**config.mk**
```make
export PLATFORM = asap7
export DESIGN_NAME = parking_gate_ctrl
export DESIGN_NICKNAME = d
export VERILOG_FILES = /design/src/rtl/parking_gate_ctrl.sv
export SDC_FILE = /design/constraint.sdc
export NUM_CORES = 1
export LEC_CHECK = 0
export ABC_CLOCK_PERIOD_IN_PS = 490
export BUFFER_PORTS_ARGS = -buffer_cell BUFx2_ASAP7_75t_R
export CAP_MARGIN = 20
export CORE_UTILIZATION = 43
export CORNER = TC
export CTS_BUF_LIST = BUFx4_ASAP7_75t_R
export DETAILED_ROUTE_END_ITERATION = 8
export HOLD_SLACK_MARGIN = 2.0
export MAX_ROUTING_LAYER = M5
export PLACE_DENSITY_LB_ADDON = 0.15
export SETUP_SLACK_MARGIN = 15.0
export SYNTH_ARGS = -nofsm -noshare
export SYNTH_HDL_FRONTEND = slang
export SYNTH_SLANG_ARGS = --single-unit
```
**constraint.sdc**
```tcl
# times in ps, capacitances in fF
create_clock -name clk -period 490 [get_ports clk]
set_clock_uncertainty 10 [all_clocks]
set_input_delay 98 -clock clk [delete_from_list [all_inputs] [get_ports clk]]
set_output_delay 98 -clock clk [all_outputs]
set_load 10 [all_outputs]
```
**src/rtl/parking_gate_ctrl.sv**
```systemverilog
// Parking gate controller: password-gated entry, pass/timeout close, lockout
// after repeated wrong passwords, and an occupancy counter shared with the exit lane.
module parking_gate_ctrl #(
  parameter int PSWD_W       = 8,
  parameter int PSWD_VAL     = 253,
  parameter int CAPACITY     = 16,
  parameter int MAX_TRIES    = 3,
  parameter int OPEN_TIMEOUT = 64,
  parameter int LOCK_CYCLES  = 256
) (
  input  logic                          clk,
  input  logic                          rst_n,
  input  logic                          car,
  input  logic                          bk_sens,
  input  logic [PSWD_W-1:0]             pswd,
  input  logic                          pswd_vld,
  input  logic                          car_exit,
  output logic                          gate,
  output logic [$clog2(CAPACITY+1)-1:0] count,
  output logic                          full,
  output logic                          lock,
  output logic                          err,
  output logic [1:0]                    state_dbg
);

  localparam int CW = $clog2(CAPACITY + 1);
  localparam int TW = $clog2(MAX_TRIES + 1);
  localparam int OW = $clog2(OPEN_TIMEOUT + 1);
  localparam int LW = $clog2(LOCK_CYCLES + 1);

  localparam logic [PSWD_W-1:0] PSWD_KEY  = PSWD_W'(PSWD_VAL);
  localparam logic [CW-1:0]     CAP       = CW'(CAPACITY);
  localparam logic [TW-1:0]     TRIES_LIM = TW'(MAX_TRIES);
  localparam logic [OW-1:0]     OPEN_LAST = OW'(OPEN_TIMEOUT - 1);
  localparam logic [LW-1:0]     LOCK_LAST = LW'(LOCK_CYCLES - 1);

  typedef enum logic [1:0] {
    IDLE      = 2'd0,
    WAIT_PSWD = 2'd1,
    OPEN      = 2'd2,
    LOCKED    = 2'd3
  } state_t;

  state_t        state, state_nxt;
  logic [TW-1:0] tries, tries_nxt;
  logic [OW-1:0] open_tmr, open_tmr_nxt;
  logic [LW-1:0] lock_tmr, lock_tmr_nxt;
  logic [CW-1:0] count_nxt;
  logic          err_nxt;
  logic          pass;
  logic          dec;

  // pswd is only looked at in the cycle pswd_vld is high; there is no
  // back-pressure, a strobe outside WAIT_PSWD is simply dropped.
  always_comb begin
    state_nxt    = state;
    tries_nxt    = tries;
    open_tmr_nxt = open_tmr;
    lock_tmr_nxt = lock_tmr;
    err_nxt      = 1'b0;
    pass         = 1'b0;
    case (state)
      IDLE: begin
        if (car && !full) state_nxt = WAIT_PSWD;
      end
      WAIT_PSWD: begin
        if (pswd_vld) begin
          if (pswd == PSWD_KEY) begin
            state_nxt    = OPEN;
            tries_nxt    = '0;
            open_tmr_nxt = '0;
          end else begin
            err_nxt   = 1'b1;
            tries_nxt = tries + 1'b1;
            if (tries_nxt == TRIES_LIM) begin
              state_nxt    = LOCKED;
              lock_tmr_nxt = '0;
            end
          end
        end else if (!car) begin
          state_nxt = IDLE;
          tries_nxt = '0;
        end
      end
      OPEN: begin
        if (bk_sens) begin
          pass      = 1'b1;
          state_nxt = IDLE;
        end else if (open_tmr == OPEN_LAST) begin
          state_nxt = IDLE;
        end else begin
          open_tmr_nxt = open_tmr + 1'b1;
        end
      end
      LOCKED: begin
        if (lock_tmr == LOCK_LAST) begin
          state_nxt = IDLE;
          tries_nxt = '0;
        end else begin
          lock_tmr_nxt = lock_tmr + 1'b1;
        end
      end
      default: state_nxt = IDLE;
    endcase
  end

  // Entry and exit in the same cycle cancel; both directions saturate.
  assign dec = car_exit && (count != '0);

  always_comb begin
    count_nxt = count;
    if (pass && !dec) begin
      if (count != CAP) count_nxt = count + 1'b1;
    end else if (dec && !pass) begin
      count_nxt = count - 1'b1;
    end
  end

  assign full      = (count == CAP);
  assign state_dbg = state;

  always_ff @(posedge clk or negedge rst_n) begin
    if (!rst_n) begin
      state    <= IDLE;
      tries    <= '0;
      open_tmr <= '0;
      lock_tmr <= '0;
      count    <= '0;
      gate     <= 1'b0;
      lock     <= 1'b0;
      err      <= 1'b0;
    end else begin
      state    <= state_nxt;
      tries    <= tries_nxt;
      open_tmr <= open_tmr_nxt;
      lock_tmr <= lock_tmr_nxt;
      count    <= count_nxt;
      gate     <= (state_nxt == OPEN);
      lock     <= (state_nxt == LOCKED);
      err      <= err_nxt;
    end
  end

  a_gate_lock_excl: assert property (@(posedge clk) disable iff (!rst_n)
    !(gate && lock));
  a_count_bound: assert property (@(posedge clk) disable iff (!rst_n)
    count <= CAP);
  a_gate_tracks_state: assert property (@(posedge clk) disable iff (!rst_n)
    gate == (state == OPEN));
  a_lock_tracks_state: assert property (@(posedge clk) disable iff (!rst_n)
    lock == (state == LOCKED));

endmodule

```
After elaboration in Yosys (flattened, before gate mapping)
Index checks and enable logic that the tools add are counted.
Storage, ports and cells
  latch bits: 0
  ROM bits: 0
  flip-flop bits (word level): 28
  bits of input ports: 14
  memories kept: 0
  logic and storage cells: 82
  bits in writable memories: 0
  output and inout bits: 11
Operators by class
  div/mod/pow operators: 0
  $mul: 0
  $add $sub $neg: 5
  equal/unequal tests: 21
  muxes and demuxes: 32
  bitwise logic cells: 0
  reduce and logical (&&, ||, !) cells: 16
  order comparisons: 0
  shifts and indexed selects: 0
Operators by type and width (number)
  2-to-1 mux 9 bit: 4
  2-to-1 mux 7 bit: 4
  2-to-1 mux 2 bit: 12
  case mux 9 bit (2 select lines): 1
  != test 2 bit (second input constant): 8
  2-to-1 mux 5 bit: 3
  case mux 7 bit (2 select lines): 1
  equality test 2 bit (second input constant): 5
  AND reduction 5 bit: 2
  adder 9 x 1 -> 9 bit (second input constant): 1
  equality test 9 x 8 -> 1 bit (second input constant): 1
  equality test 8 bit (second input constant): 1
  case mux 2 bit (4 select lines): 1
  adder 7 x 1 -> 7 bit (second input constant): 1
  equality test 7 x 6 -> 1 bit (second input constant): 1
  nonzero test 2 bit: 3
  adder 5 x 1 -> 5 bit (second input constant): 1
  equality test 5 bit (second input constant): 1
  2-to-1 mux 1 bit: 5
  != test 5 bit (second input constant): 1
  nonzero test 5 bit: 1
  subtractor 5 x 1 -> 5 bit (second input constant): 1
  logical AND 1 bit: 4
  case mux 2 bit (2 select lines): 1
  8 further kinds: 10

Longest topological paths before layout
Gate-level depths: netlist of run 1.
  depth in word-level cells: 7
  mapped depth: 10
  gate-level depth less buffers: 9

Worst setup path after synthesis of run 1
No wires, ideal clock.
  path type: register to register
  start point: register state[1] (netlist: state_dbg[1])
  end point: register count[3]
  required time: 461.1 ps
  path slack: 98.3 ps
  setup time: 18.9 ps
  arrival time: 362.8 ps
  clock period less this slack: 391.7 ps
  stages on the path, launching flop included: 11
  path buffers: 1
  cells stage by stage: DFFASRHQNx1 INVx1 AND2x2 AND3x1 BUFx3 INVx2 FAx1 FAx1 XNOR2x2 AND2x2 XNOR2x2
On the way
  word-level cells in the longest chain between the ends: 6
  elaborated cells on any way between the ends: 9
  classes of those cells: 2 x eq/ne; 2 x mux; 5 x reduce/logical
RTL lines
  start, declared: RTL line 44  | state_t state, state_nxt;
  start signal, assigned: RTL line 133  | state <= state_nxt;
  equality test 2 bit *: RTL line 62  | case (state)
  2-to-1 mux 1 bit *: RTL line 62
  zero test 1 bit: RTL line 114  | end else if (dec && !pass) begin
  logical AND 1 bit: RTL line 114
  nonzero test 2 bit (no source line)
  AND reduction 2 bit (no source line)
  end signal, assigned: RTL line 137  | count <= count_nxt;
  end, declared: RTL line 19  | output logic [$clog2(CAPACITY+1)-1:0] count,
Every way passes the cells marked *; elsewhere a longest branch is shown, timed or not.
A chain may end at the register's enable or synchronous reset.

Worst setup path after layout of run 1
  start point: register count[2]
  end point: register count[3]
On the way
  word-level cells in the longest chain between the ends: 6
  elaborated cells on any way between the ends: 14
  classes of those cells: 2 x add/sub; 2 x eq/ne; 3 x mux; 7 x reduce/logical
RTL lines
  parallel branches: the longest is 6 deep, another holds subtractor 5 x 1 -> 5 bit
Several ways; the timed one is not identified. The select of a mux whose other input is x is not followed.

==> impl_metrics.json, run 1 <==
{
  "regArea_um2": 10.6,
  "grt.overflow.total": 0,
  "clkPwrFrac": 0.095,
  "synth_async_sr_flop_share": 1.00,
  "dieHeight_um": 9.54,
  "p_sw_uw": 167,
  "critPathSlowestCell": "DFFASRHQNx1",
  "finalMaxSlewViolations": 0,
  "routed_wirelength_um": 407,
  "grt_pass1_vias": 1586,
  "htree_levels": 1,
  "grt_use_total": 0.0769,
  "post_cts_resized": 0,
  "start_util": 0.447,
  "finalHoldViolations": 0,
  "antenna_cells": 0,
  "path_cells": "AND4x1 -> AO21x1 -> AND3x1 -> INVx2 -> FAx1 -> FAx1 -> XNOR2x2 -> AND2x2 -> XNOR2x2",
  "end_kind": "flop",
  "vias_per_cell": 6.00,
  "busiest_layer": "M2",
  "power_frac_comb": 0.517,
  "synth_flop_cell": "DFFASRHQNx1",
  "routabilityCongestion": 0.536,
  "clkSinkCount": 28,
  "vias": 1669,
  "clk_latency_ps": 56,
  "critPathTopFamily": "simple AND/OR/NAND/NOR gates",
  "fp-row-count": 27,
  "nFillCells": 322,
  "crit_path_max_incr_delay_ps": 83,
  "post_drt_wl_per_cell_um": 1.46,
  "avgSynthCellArea_um2": 0.139,
  "clk_pin_slew_ps": 31,
  "final_util": 0.521,
  "syn2layout_area_growth_pct": 16.8,
  "crit_buf_inv": 1,
  "critPathArrivalTime_ps": 437,
  "pwr-share-seq": 0.388,
  "period_needed_ps": 404,
  "yosysWarnings": 1,
  "fp.coreArea_um2": 54.7,
  "powerDensity_mw_per_mm2": 12300,
  "dp_slack_ps": 89.5,
  "rsz0062_at_grt": "no",
  "nets": 241,
  "cts_root_buffer": "BUFx4",
  "grt_start_max_net_pins": 29,
  "grt_use_m4": 0.0115,
  "ir_drop_mv": 2.35,
  "ys_seq_elements": 28,
  "multiInputGateArea_um2": 11.6,
  "cts_tree": "done",
  "cts_buffers": 3,
  "cp_num_cells": 9,
  "crit_path_max_fanout": 5,
  "timing.critical_path.to": "count[3]",
  "synthTopCellsByCount": "DFFASRHQNx1 (28), INVx1 (25), AO21x1 (16), NAND2x1 (15), OR3x1 (10)",
  "p_int_uw": 183,
  "use_m2": 0.141,
  "yosys.area.top_type": "DFFASRHQNx1",
  "netlist_instances": 176,
  "port_buffers": 24,
  "holdWs_ps": 46.8,
  "io_pins": 25,
  "power_leakage_nw": 17.9,
  "tightestPinTransition_ps": 122,
  "place.detailed.hpwl_um": 303,
  "status": "finished clean",
  "holdBufCountCts": 0,
  "setup_tns_ps": 0,
  "cts_setup_buffers": 0,
  "slew_headroom": 0.618,
  "synth_seq_area_share": 0.434,
  "max_freq_ghz": 2.48,
  "synth_top_area_frac": 0.434,
  "maxCapViolCount": 0,
  "setup_ws_ps": 86.1,
  "rr_worst_depth": 9,
  "drc": 0,
  "die_area_um2": 91.0,
  "yosys-top-cells-area": "DFFASRHQNx1 (43%), AO21x1 (5.7%), NAND2x1 (5.4%)",
  "syn_area_um2": 24.4,
  "die_w_um": 9.54,
  "final_cells": 278,
  "drtPass1Iterations": 3,
  "ant_nets": 0,
  "reg2reg_to": "count[3]",
  "drt_iter0_markers": 50,
  "yosysMostFrequentCell": "DFFASRHQNx1",
  "swShare": 0.478,
  "r2r-start": "count[2]",
  "cp-start-kind": "flop",
  "r2r_slack_ps": 86,
  "grt_first_pass_wirelength_um": 684,
  "setup_viol": 0,
  "clockBufferDepth": 2,
  "post-place-cells": 274,
  "ys_types": 33,
  "critPathLaunch": "count[2]",
  "groute.layer.m3.usage": 0.114,
  "cp.required_ps": 523,
  "path_class": "flop to flop",
  "fin_crit_sh": 0.824,
  "drive_above_1_share": 0.263,
  "hold_class": "primary input to async pin"
}
[cells by family (layout without fill, tap and decap cells)]
group	after synthesis	after routing	share of synthesized area
and+or+nand+nor	57	57	0.214
other	1	28	0.00179
adders and majority gates	2	2	0.0167
buffers and inverters	36	57	0.0883
xor gates and xnor gates	5	5	0.0334
AOI/OAI and AO/OA	47	47	0.211
DFF	28	28	0.434
[power by group through the flow]
stage | combinational, mW | sequential (mW) | clock (mW)
after floorplan | 0.167 | 0.131 | 0
after global placement | 0.181 | 0.138 | 0
after detailed placement | 0.181 | 0.138 | 0
after CTS | 0.182 | 0.136 | 0.0341
after global routing | 0.189 | 0.139 | 0.0356
final | 0.181 | 0.136 | 0.0332
[cell usage in the layout, fill, tap and decap left out, types with 3 or more instances in the layout]
cell type,n
NAND2x1,15
TIEHIx1,28
AND3x1,3
AOI21x1,7
OAI21x1,6
OR4x1,5
OA21x2,9
BUFx2,24
OR3x1,10
BUFx4,3
AO21x1,16
AND4x1,4
XNOR2x2,4
NOR2x1,8
INVx1,25
AND2x2,7
DFFASRHQNx1,28
[worst min path at each step]
stage / start / endpoint / slack [ps] / depth (start not counted)
2_1_floorplan: open_tmr[6] / open_tmr[6] / 46 / 1
3_3_place_gp: open_tmr[6] / open_tmr[6] / 49 / 1
3_5_place_dp: open_tmr[6] / open_tmr[6] / 49 / 1
4_1_cts: open_tmr[6] / open_tmr[6] / 48 / 1
5_1_grt: open_tmr[6] / open_tmr[6] / 50 / 1
6_report: rst_n / count[1] / 47 / 1
[per-stage QoR]
stage	total power, mW	area [um^2]
2_1_floorplan	0.298	25.6
3_3_place_gp	0.319	28.2
3_5_place_dp	0.319	28.2
4_1_cts	0.352	28.5
5_1_grt	0.364	28.5
6_report	0.350	28.5
[final cells by class]
type                    instances  share of cell area
inverters                      28              0.0450
well taps                      54              0.0552
clock inverters                 1             0.00255
clock buffers                   3              0.0107
repair buffers                 25              0.0644
tie cells                      28              0.0429
flip-flops and latches         28               0.372
multi-input cells             111               0.407
[sequential cells by signal, indices dropped and copies added, names as in the netlist]
| signal | count |
|---|---|
| lock_tmr | 9 |
| open_tmr | 7 |
| count | 5 |
| state_dbg | 2 |
| tries | 2 |
| err | 1 |
| gate | 1 |
| lock | 1 |
[metal layers]
| metal | wire (um) | part of all wire |
|---|---|---|
| M2 | 172 | 0.42 |
| M3 | 198 | 0.49 |
| M4 | 20 | 0.049 |
| M5 | 16 | 0.039 |
| M6 | 0 | 0 |
| M7 | 0 | 0 |
No activity file was read; power rests on OpenSTA's default activity.
==> run 2, diff against run 1 <==
- ABC_CLOCK_PERIOD_IN_PS: 490 -> 368
- clock period: 490 -> 368 ps (I/O delays scaled with it)
==> impl_metrics.json, run 2 (synthesis gave the netlist of run 1 again) <==
{
  "powerDensity_mw_per_mm2": 16400,
  "rr_worst_depth": 9,
  "nets": 252,
  "clk_pin_slew_ps": 29,
  "ant_nets": 0,
  "placed_area_um2": 29.0,
  "hold_class": "primary input to async pin",
  "vias": 1700,
  "fp-row-count": 27,
  "cts_buffers": 3,
  "tightestPinTransition_ps": 126,
  "end_kind": "flop",
  "reg2reg_to": "count[3]",
  "ir_drop_mv": 3.13,
  "grt_first_pass_wirelength_um": 693,
  "final_cell_mix": "DFFASRHQNx1 (28), TIEHIx1 (28), INVx1 (24), BUFx2 (24), AO21x1 (16)",
  "status": "finished clean",
  "cp-start-kind": "flop",
  "regMostFlops": "lock_tmr",
  "io_pins": 25,
  "crit_path_max_fanout": 3,
  "grt_start_max_net_pins": 29,
  "grt_use_total": 0.0768,
  "crit_path_max_incr_delay_ps": 64,
  "routabilityCongestion": 0.559,
  "critPathSlowestCell": "DFFASRHQNx1",
  "post_drt_wl_per_cell_um": 1.39,
  "syn2layout_area_growth_pct": 20.8,
  "final_area_um2": 29.5,
  "drc": 0,
  "groute.layer.m3.usage": 0.118,
  "p_total_uw": 485,
  "path_cells": "AND4x1 -> AO21x1 -> AND3x1 -> INVx2 -> FAx1 -> FAx1 -> XNOR2x2 -> AND2x2 -> XNOR2x2",
  "cp.required_ps": 400,
  "maxCapViolCount": 0,
  "slew_headroom": 0.606,
  "drtPass1Iterations": 4,
  "clk_latency_ps": 56,
  "max_freq_ghz": 2.86,
  "fin_crit_sh": 0.951,
  "multiInputGateArea_um2": 11.6,
  "r2r_slack_ps": 18,
  "critPathArrivalTime_ps": 382,
  "busiest_layer": "M2",
  "finalHoldViolations": 0,
  "port_buffers": 24,
  "antenna_cells": 0,
  "largest_register_ffs": 9,
  "dieHeight_um": 9.54,
  "drt_iter0_markers": 33,
  "clkSinkCount": 28,
  "finalMaxSlewViolations": 0,
  "rsz0062_at_grt": "yes",
  "regArea_um2": 10.6,
  "routed_wirelength_um": 403,
  "fp.coreArea_um2": 54.7,
  "r2r-start": "count[2]",
  "drive_above_1_share": 0.302,
  "period_needed_ps": 350,
  "place.detailed.hpwl_um": 317,
  "grt_pass1_vias": 1570,
  "grt.overflow.total": 0,
  "htree_levels": 1,
  "use_m2": 0.136,
  "path_class": "flop to flop",
  "final_util": 0.539,
  "power_leakage_nw": 19.5,
  "vias_per_cell": 5.88,
  "start_util": 0.447,
  "cts_root_buffer": "BUFx4",
  "die_w_um": 9.54,
  "critPathLaunch": "count[2]",
  "die_area_um2": 91.0,
  "setup_viol": 0,
  "post_cts_resized": 0,
  "nFillCells": 321,
  "cts_tree": "done",
  "reg.largest.list": "lock_tmr (9), open_tmr (7), count (5)",
  "grt_use_m4": 0.0147,
  "clockBufferDepth": 2
}
==> run 2: cell types whose count changed in the layout (fill, tap and decap cells not counted), sizes merged <==
| cell | delta |
|---|---|
| BUF | +11 |
==> run 2: worst max path at each step <==
stage               endpoint  slack (ps)
finish              count[3]          18
global route        count[3]           8
CTS                 count[3]          17
detailed placement  count[3]          21
global placement    count[3]          25
floorplan           count[3]         -19
==> run 2: critical path: cells and delay by family, from the launching register on <==
| family | cells | cell delay [ps] |
|---|---|---|
| AND/OR/NAND/NOR | 3 | 91 |
| adder cells (fa/ha/maj) | 2 | 71 |
| flip-flops | 1 | 64 |
| XOR/XNOR | 2 | 58 |
| AO/OA/AOI/OAI | 1 | 29 |
| buffers and inverters | 1 | 13 |
==> run 2: through the flow <==
stage          hold WS [ps]  cells  TNS (ps)  setup WS [ps]
2_1_floorplan          42.4    203     -18.6          -18.6
3_3_place_gp           49.2    284         0           24.5
3_5_place_dp           48.6    284         0           20.6
4_1_cts                24.1    288         0           17.0
5_1_grt                26.5    289         0           7.62
6_report               21.5    289         0           18.0
==> run 2: routing by layer <==
metal,vias to the layer above,part of all wire,routed length (um)
M7,-,0,0
M6,0,0,0
M5,0,0.040,16
M4,21,0.052,21
M3,67,0.50,201
M2,939,0.41,164
M1,673,-,-
==> run 2: timing repair <==
action	4_1_cts	5_1_grt
setup buffers	0	1
setup endpoints to repair	0	1
hold buffers	0	0
==> run 2: power by group <==
part / leakage [nW] / switching [mW] / total (mW) / internal [mW]
Clock: 0.435 / 0.0277 / 0.0438 / 0.0161
Combinational: 14.6 / 0.165 / 0.276 / 0.111
Sequential: 4.48 / 0.0327 / 0.166 / 0.133
==> run 2: cell type report <==
type                       instances  area share
inverter                          28      0.0440
timing repair buffer              36      0.0949
multi-input combinational        111       0.394
tap                               54      0.0534
clock inverter                     1     0.00247
sequential                        28       0.360
clock buffer                       3      0.0104
tie                               28      0.0415
==> run 3, diff against run 2 <==
- SETUP_SLACK_MARGIN: 15.0 -> 20.0
==> impl_metrics.json, run 3 (synthesis gave the netlist of run 1 again) <==
{
  "power_leakage_nw": 19.9,
  "groute.layer.m3.usage": 0.121,
  "crit_path_max_fanout": 3,
  "routabilityCongestion": 0.557,
  "finalMaxSlewViolations": 0,
  "dieHeight_um": 9.54,
  "grt_use_m4": 0.0119,
  "clk_pin_slew_ps": 29,
  "use_m2": 0.140,
  "hold_class": "primary input to async pin",
  "ir_drop_mv": 2.88,
  "final_cell_mix": "DFFASRHQNx1 (28), TIEHIx1 (28), INVx1 (24), BUFx2 (24)",
  "htree_levels": 1,
  "drtPass1Iterations": 2,
  "critPathTopFamily": "simple AND/OR/NAND/NOR gates",
  "drc": 0,
  "p_total_uw": 488,
  "status": "finished clean",
  "largest_register_ffs": 9,
  "drive_above_1_share": 0.316,
  "path_class": "flop to flop",
  "rsz0062_at_grt": "no",
  "fp-row-count": 27,
  "placed_area_um2": 29.1,
  "regMostFlops": "lock_tmr",
  "cts_buffers": 3,
  "critPathArrivalTime_ps": 366,
  "drt_iter0_markers": 31,
  "busiest_layer": "M2",
  "cp-start-kind": "flop",
  "setup_viol": 0,
  "clockBufferDepth": 2,
  "holdBufCountCts": 0,
  "cts_tree": "done",
  "reg.largest.list": "lock_tmr (9), open_tmr (7), count (5)",
  "max_freq_ghz": 2.98,
  "period_needed_ps": 336,
  "finalHoldViolations": 0,
  "fin_crit_sh": 0.913,
  "grt_start_max_net_pins": 29,
  "path_cells": "AND4x1 -> AO21x2 -> AND3x4 -> INVx2 -> FAx1 -> BUFx3 -> AND4x1 -> OA21x2 -> XNOR2x1",
  "cts_root_buffer": "BUFx4",
  "post_drt_wl_per_cell_um": 1.39,
  "fp.coreArea_um2": 54.7,
  "crit_buf_inv": 2,
  "grt_use_total": 0.0792,
  "crit_path_max_incr_delay_ps": 64,
  "routed_wirelength_um": 404,
  "grt_first_pass_wirelength_um": 715,
  "end_kind": "flop",
  "grt_pass1_vias": 1651,
  "antenna_cells": 0,
  "clk_latency_ps": 56,
  "ant_nets": 0,
  "vias": 1687,
  "powerDensity_mw_per_mm2": 16400,
  "die_w_um": 9.54,
  "die_area_um2": 91.0,
  "nets": 254,
  "maxCapViolCount": 0,
  "critPathSlowestCell": "DFFASRHQNx1",
  "start_util": 0.447,
  "syn2layout_area_growth_pct": 22.0,
  "io_pins": 25,
  "clkSinkCount": 28,
  "place.detailed.hpwl_um": 318,
  "cpMostUsedCell": "AND4x1",
  "port_buffers": 24,
  "tightestPinTransition_ps": 123,
  "cp.required_ps": 398,
  "grt.overflow.total": 0,
  "slew_headroom": 0.615,
  "final_area_um2": 29.8,
  "vias_per_cell": 5.80
}
[run 3: cell count changes in the layout (fill, tap and decap cells not counted), sizes merged]
cell  delta
BUF      +2
[run 3: routing by layer]
layer / wire length [um] / share of wire
M2: 173 / 0.43
M3: 196 / 0.49
M4: 16 / 0.040
M5: 18 / 0.045
M6: 0 / 0
M7: 0 / 0
[run 3: worst register-to-register path, stage delays in order, from the launching register on]
cell         delay [ps]
DFFASRHQNx1          64
AND4x1               38
AO21x2               28
AND3x4               29
INVx2                 9
FAx1                 35
BUFx3                30
AND4x1               31
OA21x2               24
XNOR2x1              21
[run 3: report_power, final]
group,switching [mW],total [mW],internal (mW)
clock network,0.0269,0.0425,0.0157
registers,0.0311,0.164,0.133
logic,0.168,0.282,0.114
[run 3: final cells by class]
cell class / count / area [um^2]
fillers: 317 / 24.9
flip-flops and latches: 28 / 10.6
clock buffers: 3 / 0.306
repair buffers: 38 / 2.97
tie cells: 28 / 1.22
clock inverters: 1 / 0.0583
well taps: 54 / 1.57
multi-input cells: 111 / 11.8
inverters: 28 / 1.30
[run 3: per-stage QoR]
stage,hold WS [ps],utilization,TNS (ps),setup WS [ps],cells
after CTS,25.2,0.541,0,23.9,290
final,22.4,0.545,0,32.1,291
after global routing,28.8,0.545,0,22.1,291
after global placement,48.8,0.532,0,24.6,285
after floorplan,42.4,-,-18.6,-18.6,203
after detailed placement,48.9,0.532,0,20.5,285
[run 3: path summary, 6_finish.rpt]
check	start	endpoint	slack (ps)	cells after the start
setup / recovery	count[1]	count[4]	32	9
hold / removal	rst_n	count[1]	22	1
setup reg to reg	count[1]	count[4]	32	9
hold reg to reg	open_tmr[6]	open_tmr[6]	49	1
max in group asynchronous	rst_n	lock_tmr[0]	297	1
min in group clk	pswd_vld	state_dbg[0]	48	4
[run 3: repair_timing]
action | CTS | global route
endpoints found under the setup margin | 1 | 2
pin swaps | 1 | 3
setup buffers | 1 | 1
gates resized for setup | 0 | 2
